### src/rtl/mem_burst_ctrl.sv
// mem_burst_ctrl: burst sequencer that sits upstream of the valid/ready memory.
// It accepts one command (direction, start address, beat count), then issues one
// memory handshake per beat, with the address wrapping modulo DEPTH. On writes it
// pulls one beat from the write-data stream per memory write. On reads it pushes
// one beat to the read-data stream per memory read.
// Every output is a register, so each output changes only on the transitions that
// set or clear it.
module mem_burst_ctrl #(
  parameter int WIDTH      = 16,
  parameter int DEPTH      = 16,
  parameter int ADDR_WIDTH = 4
) (
  input  logic                  clk_i,
  input  logic                  rst_i,
  input  logic                  cmd_valid_i,
  output logic                  cmd_ready_o,
  input  logic                  cmd_wr_i,
  input  logic [ADDR_WIDTH-1:0] cmd_addr_i,
  input  logic [ADDR_WIDTH:0]   cmd_len_i,
  input  logic                  wd_valid_i,
  output logic                  wd_ready_o,
  input  logic [WIDTH-1:0]      wd_data_i,
  output logic                  rd_valid_o,
  input  logic                  rd_ready_i,
  output logic [WIDTH-1:0]      rd_data_o,
  output logic                  rd_last_o,
  output logic                  mem_valid_o,
  output logic                  mem_wr_rd_en_o,
  output logic [ADDR_WIDTH-1:0] mem_addr_o,
  output logic [WIDTH-1:0]      mem_wdata_o,
  input  logic                  mem_ready_i,
  input  logic [WIDTH-1:0]      mem_rdata_i,
  output logic                  busy_o,
  output logic                  done_o
);

  typedef enum logic [2:0] {
    IDLE,
    WR_DATA,
    WR_ISSUE,
    RD_ISSUE,
    RD_HOLD,
    DONE
  } state_t;

  localparam logic [ADDR_WIDTH:0]   LEN_MAX  = (ADDR_WIDTH+1)'(DEPTH);
  localparam logic [ADDR_WIDTH:0]   LEN_ONE  = (ADDR_WIDTH+1)'(1);
  localparam logic [ADDR_WIDTH-1:0] ADDR_ONE = ADDR_WIDTH'(1);

  state_t                state;
  logic [ADDR_WIDTH-1:0] addr;
  logic [ADDR_WIDTH:0]   count;
  logic [ADDR_WIDTH:0]   len_sat;
  logic [ADDR_WIDTH-1:0] addr_next;

  // A burst never exceeds the memory size.
  // The next address wraps naturally because DEPTH is a power of two.
  always_comb begin
    len_sat   = (cmd_len_i > LEN_MAX) ? LEN_MAX : cmd_len_i;
    addr_next = addr + ADDR_ONE;
  end

  // Burst sequencer: state, beat counter, address and all registered outputs.
  always_ff @(posedge clk_i or posedge rst_i) begin
    if (rst_i) begin
      state          <= IDLE;
      addr           <= '0;
      count          <= '0;
      cmd_ready_o    <= 1'b1;
      wd_ready_o     <= 1'b0;
      rd_valid_o     <= 1'b0;
      rd_data_o      <= '0;
      rd_last_o      <= 1'b0;
      mem_valid_o    <= 1'b0;
      mem_wr_rd_en_o <= 1'b0;
      mem_addr_o     <= '0;
      mem_wdata_o    <= '0;
      busy_o         <= 1'b0;
      done_o         <= 1'b0;
    end else begin
      case (state)
        IDLE: begin
          done_o <= 1'b0;
          if (cmd_valid_i && cmd_ready_o) begin
            cmd_ready_o <= 1'b0;
            busy_o      <= 1'b1;
            addr        <= cmd_addr_i;
            count       <= len_sat;
            if (len_sat == '0) begin
              state <= DONE;
            end else if (cmd_wr_i) begin
              state      <= WR_DATA;
              wd_ready_o <= 1'b1;
            end else begin
              state          <= RD_ISSUE;
              mem_valid_o    <= 1'b1;
              mem_wr_rd_en_o <= 1'b0;
              mem_addr_o     <= cmd_addr_i;
            end
          end
        end

        WR_DATA: begin
          if (wd_valid_i) begin
            state          <= WR_ISSUE;
            wd_ready_o     <= 1'b0;
            mem_valid_o    <= 1'b1;
            mem_wr_rd_en_o <= 1'b1;
            mem_addr_o     <= addr;
            mem_wdata_o    <= wd_data_i;
          end
        end

        WR_ISSUE: begin
          if (mem_ready_i) begin
            mem_valid_o    <= 1'b0;
            mem_wr_rd_en_o <= 1'b0;
            mem_addr_o     <= '0;
            mem_wdata_o    <= '0;
            addr           <= addr_next;
            count          <= count - LEN_ONE;
            if (count == LEN_ONE) begin
              state <= DONE;
            end else begin
              state      <= WR_DATA;
              wd_ready_o <= 1'b1;
            end
          end
        end

        RD_ISSUE: begin
          if (mem_ready_i) begin
            state       <= RD_HOLD;
            mem_valid_o <= 1'b0;
            mem_addr_o  <= '0;
            rd_valid_o  <= 1'b1;
            rd_data_o   <= mem_rdata_i;
            rd_last_o   <= (count == LEN_ONE);
            count       <= count - LEN_ONE;
          end
        end

        RD_HOLD: begin
          if (rd_ready_i) begin
            rd_valid_o <= 1'b0;
            rd_last_o  <= 1'b0;
            if (rd_last_o) begin
              state <= DONE;
            end else begin
              state          <= RD_ISSUE;
              addr           <= addr_next;
              mem_valid_o    <= 1'b1;
              mem_wr_rd_en_o <= 1'b0;
              mem_addr_o     <= addr_next;
            end
          end
        end

        DONE: begin
          state       <= IDLE;
          done_o      <= 1'b1;
          cmd_ready_o <= 1'b1;
          busy_o      <= 1'b0;
        end

        default: begin
          state <= IDLE;
        end
      endcase
    end
  end

endmodule

### config.mk
export PLATFORM = ihp-sg13g2
export DESIGN_NAME = mem_burst_ctrl
export DESIGN_NICKNAME = d
export VERILOG_FILES = /design/src/rtl/mem_burst_ctrl.sv
export SDC_FILE = /design/constraint.sdc
export NUM_CORES = 1
export LEC_CHECK = 0
export ABC_AREA = 1
export BUFFER_PORTS_ARGS = -buffer_cell sg13g2_buf_4
export CAP_MARGIN = 20
export CORE_UTILIZATION = 50
export CTS_CLUSTER_SIZE = 5
export DETAILED_ROUTE_END_ITERATION = 12
export GPL_ROUTABILITY_DRIVEN = 0
export HOLD_SLACK_MARGIN = 0.05
export PLACE_DENSITY = 0.79
export SLEW_MARGIN = 20
export SYNTH_ARGS = -nofsm -noshare
export SYNTH_HDL_FRONTEND = slang
export SYNTH_SLANG_ARGS = --single-unit
### constraint.sdc
create_clock -name clk_i -period 1.69 [get_ports clk_i]
set_clock_uncertainty 0.2 [all_clocks]
set_input_delay 0.169 -clock clk_i [delete_from_list [all_inputs] [get_ports clk_i]]
set_output_delay 0.169 -clock clk_i [all_outputs]
set_load 0.02 [all_outputs]
After elaboration in Yosys (flattened, before gate mapping)
Cells that the tools add are included.
- add/sub/neg operators: 2
- order comparisons: 1
- equality and inequality tests: 17
- multiplexer cells: 59
- reduce and logical (&&, ||, !) cells: 22
- operator list (cell ; number):
    2-to-1 mux 4 bit ; 9
    2-to-1 mux 16 bit ; 2
    one-hot mux 16 bit (2 select lines) ; 1
    2-to-1 mux 3 bit ; 8
    2-to-1 mux 1 bit ; 23
    != test 2 bit (second input constant) ; 10
    one-hot mux 4 bit (4 select lines) ; 1
    AND reduction 8 bit ; 2
    2-to-1 mux 5 bit ; 3
    one-hot mux 3 bit (5 select lines) ; 1
    one-hot mux 4 bit (3 select lines) ; 1
    one-hot mux 1 bit (2 select lines) ; 5
    one-hot mux 5 bit (2 select lines) ; 1
    AND reduction 5 bit ; 2
    AND reduction 3 bit ; 3
    one-hot mux 1 bit (4 select lines) ; 2
    nonzero test 2 bit ; 4
    nonzero test 4 bit ; 2
    AND reduction 7 bit ; 1
    == test 3 x 2 -> 1 bit (second input constant) ; 2
    == test 3 bit (second input constant) ; 2
    nonzero test 3 bit ; 2
    == test 5 x 1 -> 1 bit (second input constant) ; 1
    > comparator 5 bit (second input constant) ; 1
    other kinds (11) ; 12
- register bits after elaboration: 56
- input port bits: 48
- output and inout port bits: 44

Logic depth before layout (Yosys ltp)
- word-level depth: 6
- gate-level depth with buffers: 10
- mapped depth without buffers: 9

Worst setup path after synthesis
No wires, ideal clock.
- path type: register to register
- from: register state[1]
- to: register mem_wdata_o[0]
- arrival time: 0.958 ns
- path slack: 0.410 ns
- stages on the path, launching flop included: 11
- period minus slack after synthesis: 1.280 ns
- cell sequence: dfrbpq_1 > inv_2 > nand2_1 > nor2_2 > inv_1 > o21ai_1 > buf_2 > and2_1 > buf_8 > buf_8 > o21ai_1
- longest elaborated chain between the ends: 3
- ends and longest elaborated chain (element ; RTL line ; RTL):
    start, declared ; 50 ; state_t state;
    start signal, assigned ; 66 ; state <= IDLE;
    start signal, assigned ; 90 ; state <= DONE;
    start signal, assigned ; 92 ; state <= WR_DATA;
    == test 3 x 2 -> 1 bit / == test 3 x 1 -> 1 bit (equally long branches) ; 81 ; case (state)
    != test 2 bit (no line) / nonzero test 2 bit (equally long branches) ; n/a ;
    AND reduction 3 bit (no line) ; n/a ;
    end signal, assigned ; 110 ; mem_wdata_o <= wd_data_i;
    end, declared ; 30 ; output logic [WIDTH-1:0] mem_wdata_o,
Parallel ways exist; a longest one is shown, timed or not.
A chain may end at the register's enable or synchronous reset.

Worst setup path after layout
- from: register state[1]
- to: register count[1]
- longest elaborated chain between the ends: 4
- ends and longest elaborated chain (element ; RTL line ; RTL):
    == test 3 x 2 -> 1 bit ; 81 ;
    OR reduction 2 bit (no line) ; n/a ;
    != test 2 x 1 -> 1 bit (no line) / nonzero test 2 bit (equally long branches) ; n/a ;
    AND reduction 3 bit (no line) ; n/a ;
    end signal, assigned ; 88 ; count <= len_sat;
    end signal, assigned ; 121 ; count <= count - LEN_ONE;
    end signal, assigned ; 139 ; count <= count - LEN_ONE;
    end, declared ; 52 ; logic [ADDR_WIDTH:0] count;
Parallel ways exist; a longest one is shown, timed or not.

==> impl_metrics.toml <==
[routing]
route.detailed.drc = 0
route.antenna.remaining_nets = 0
drt_first_iter_violations = 176
detailroute.via_count = 2589
routed_wire_length_per_instance_um = 23.50
post_route_wl_um = 11160
via_per_inst = 5.451
drt_pre_antenna_iters = 4

[clocking]
clk_pin_slew_worst_paths_ns = 0.05
cts-htree-levels = 3
tritoncts = "built"
ctsRootBufferMaster = "sg13g2_buf_4"
worstSkewPairLatency_ns = 0.23
cts_buffer_depth = 2
cts_post_setup_buffers_inserted = 0
cts_buffers = 9
clock_sinks = 56

[timing]
drv_fanout = 0
final.hold.worst_slack_ns = 0.06340
worst_pin_slew_ns = 0.2489
fin_crit_ns = 1.549
fin_crit_sh_pct = 91.66
report.final.setup_viol = 0
finalWorstSetupSlack_ns = 0.1409
finalSetupTns_ns = 0
max_slew_margin_pct = 90.07
finalHoldViolations = 0
timing.fmax_ghz = 0.6455
grt_setup_unrepaired = "false"
finalMaxSlewViolations = 0

[floorplan]
fp.dieArea_um2 = 18400
io_pins = 92
nWellTaps = 0
dieWidth_um = 135.6
rows = 26
design.core.area_um2 = 9859
die_height_um = 135.6
floorplan.initialDensity_pct = 51.36

[synth]
synthesis.area_um2 = 5064
combinational_family_with_the_most_area_after_synthesis = "simple AND/OR/NAND/NOR gates"
synth_xor_xnor_area_share_pct = 1.433
syn-instance-count = 311
ys_warns = 1
ys_dominant_reg_cell = "sg13g2_dfrbpq_1"
synth_compound_area_share_pct = 9.170
synth.lib_cells_used.distinct = 28
synth.mux.area_fraction_pct = 5.733
yosys_register_bits = 56
area_share_of_and_or_nand_nor_cells_after_synthesis_pct = 22.57
synth.avg_cell_area_um2 = 16.28
synthesis.nets = 359
ys_seq_area_share_pct = 54.18

[global_route]
grt_first_pass_wirelength_um = 17440
groute.layer.metal2.usage_pct = 22.88
globalRouteOverflowTotal = 0
grt_busiest_layer = "Metal2"
maximum_number_of_pins_on_one_net_before_global_route_repair = 9
grt_usage_pct = 8.556
antenna_violations_before_repair = 0
use_metal4_pct = 0.05114
number_of_global_route_vias_before_repair = 2711
grt.metal3_usage_pct = 12.51

[run]
max_cap_violations = 0

[pwr]
total_leakage_power_nw = 224.0
irDropWorstVdd_mv = 7.133
power_density_nw_per_um2 = 804.7
total_power_after_layout_w = 0.005921

[place]
dp.final_hpwl_um = 8450
dp_slack_ns = 0.2060
io_buffers = 91
placed_cell_area_um2 = 6472

[critical_path]
critPathMaxFanout = 7
critical-path-slowest-cell = "sg13g2_dlygate4sd3_1"
path_class = "register to register"
critical_path.startpoint_type = "register"
arrival_ns = 1.46
worstSetupEndpointType = "register"
critPathMostFrequentCell = "sg13g2_nor2_2"
worst_path_largest_cell_delay_ns = 0.40
critical_path.cell_chain = "nor2_2 > nand2_2 > buf_1 > nor2_2 > a22oi_1 > dlygate4sd3_1 > a21oi_1"
worst-endpoint-required_ns = 1.60

[final_layout]
syn2layout_area_growth_pct = 45.29
post_route_cells_drive_above_1_share_pct = 23.58
antenna_cells = 0
final_cell_area_um2 = 7357
nets = 525

[outcome]
run_status = "completed"

[min_path]
min_path_type = "input port to register"
[per-stage QoR]
step / std cells / utilization [%]
3_3_place_gp: 420 / 65.64
4_1_cts: 475 / 74.59
2_1_floorplan: 311 / -
6_report: 475 / 74.62
5_1_grt: 475 / 74.62
3_5_place_dp: 420 / 65.64
[per-layer routing]
metal,vias up,wire [um]
Metal1,1405,-
Metal5,-,12
Metal3,51,4725
Metal4,4,266
Metal2,1129,6158
[area by class of cell]
cell class / instances / area, um^2
flip-flops and latches: 56 / 2743
multi-input cells: 207 / 1974
clock buffers: 9 / 130.6
repair buffers: 165 / 2295
fillers: 424 / 2502
inverters: 38 / 214.1
[cell usage after synthesis, types with 6 or more instances]
library cell / number / share of area [%]
sg13g2_mux2_1: 16 / 5.7
sg13g2_nor2b_1: 6 / 1.1
sg13g2_nand4_1: 16 / 3.4
sg13g2_nand2b_1: 8 / 1.4
sg13g2_dfrbpq_1: 56 / 54
sg13g2_inv_1: 36 / 3.9
sg13g2_o21ai_1: 29 / 5.2
sg13g2_nor2_1: 24 / 3.4
sg13g2_nand2_1: 53 / 7.6
sg13g2_nand3_1: 15 / 2.7
sg13g2_a21oi_1: 16 / 2.9
[timing repair]
action,4_1_cts,5_1_grt
hold endpoints to repair,49,0
hold buffers,46,0
endpoints found under the setup margin,0,3
resized for setup,0,1
[layout by cell type (no fill, tap or decap), drive strengths merged]
| cell type | synthesis | layout |
|---|---|---|
| a21o | 1 | 1 |
| a21oi | 16 | 16 |
| a22oi | 4 | 4 |
| and2 | 2 | 2 |
| buf | 10 | 128 |
| dfrbpq | 56 | 56 |
| dlygate4sd3 | 0 | 46 |
| inv | 38 | 38 |
| mux2 | 16 | 16 |
| nand2 | 55 | 55 |
| nand2b | 8 | 8 |
| nand3 | 15 | 15 |
| nand3b | 1 | 1 |
| nand4 | 16 | 16 |
| nor2 | 27 | 27 |
| nor2b | 6 | 6 |
| nor3 | 5 | 5 |
| o21ai | 29 | 29 |
| or2 | 1 | 1 |
| xnor2 | 3 | 3 |
| xor2 | 2 | 2 |
[critical path, delay by kind of cell (launching register included)]
family,cells,cell delay (ns)
flops,1,0.24
compound gates,2,0.14
buf+inv,2,0.55
simple gates,3,0.31
[report_power, final]
part	switching, W	internal (W)
Clock	0.000259	0.000196
Combinational	0.00131	0.00121
Sequential	0.000269	0.00268
Total	0.00184	0.00408
[final timing paths]
check	end	cells after the start	slack (ns)	from
setup / recovery	count[1]	7	0.14	state[1]
hold / removal	count[4]	5	0.06	cmd_len_i[4]
setup reg to reg	count[1]	7	0.14	state[1]
hold reg to reg	mem_wr_rd_en_o	2	0.10	mem_wr_rd_en_o
max in group asynchronous	busy_o	4	0.85	rst_i
min in group asynchronous	mem_wdata_o[3]	2	0.07	rst_i
[kinds of logic after synthesis]
| family | Yosys count |
|---|---|
| mux | 16 |
| buf+inv | 48 |
| simple gates | 136 |
| flops | 56 |
| compound gates | 50 |
| xor+xnor | 5 |
[state kept, by name, summed over array words and instances, names as in the netlist]
signal and flops:
cmd_ready_o 1, done_o 1, rd_last_o 1, rd_data_o 16
addr 4, rd_valid_o 1, mem_valid_o 1, mem_wdata_o 16
state 3, busy_o 1, count 5, wd_ready_o 1
mem_addr_o 4, mem_wr_rd_en_o 1
Note: power is estimated with default switching activity, not from simulation.
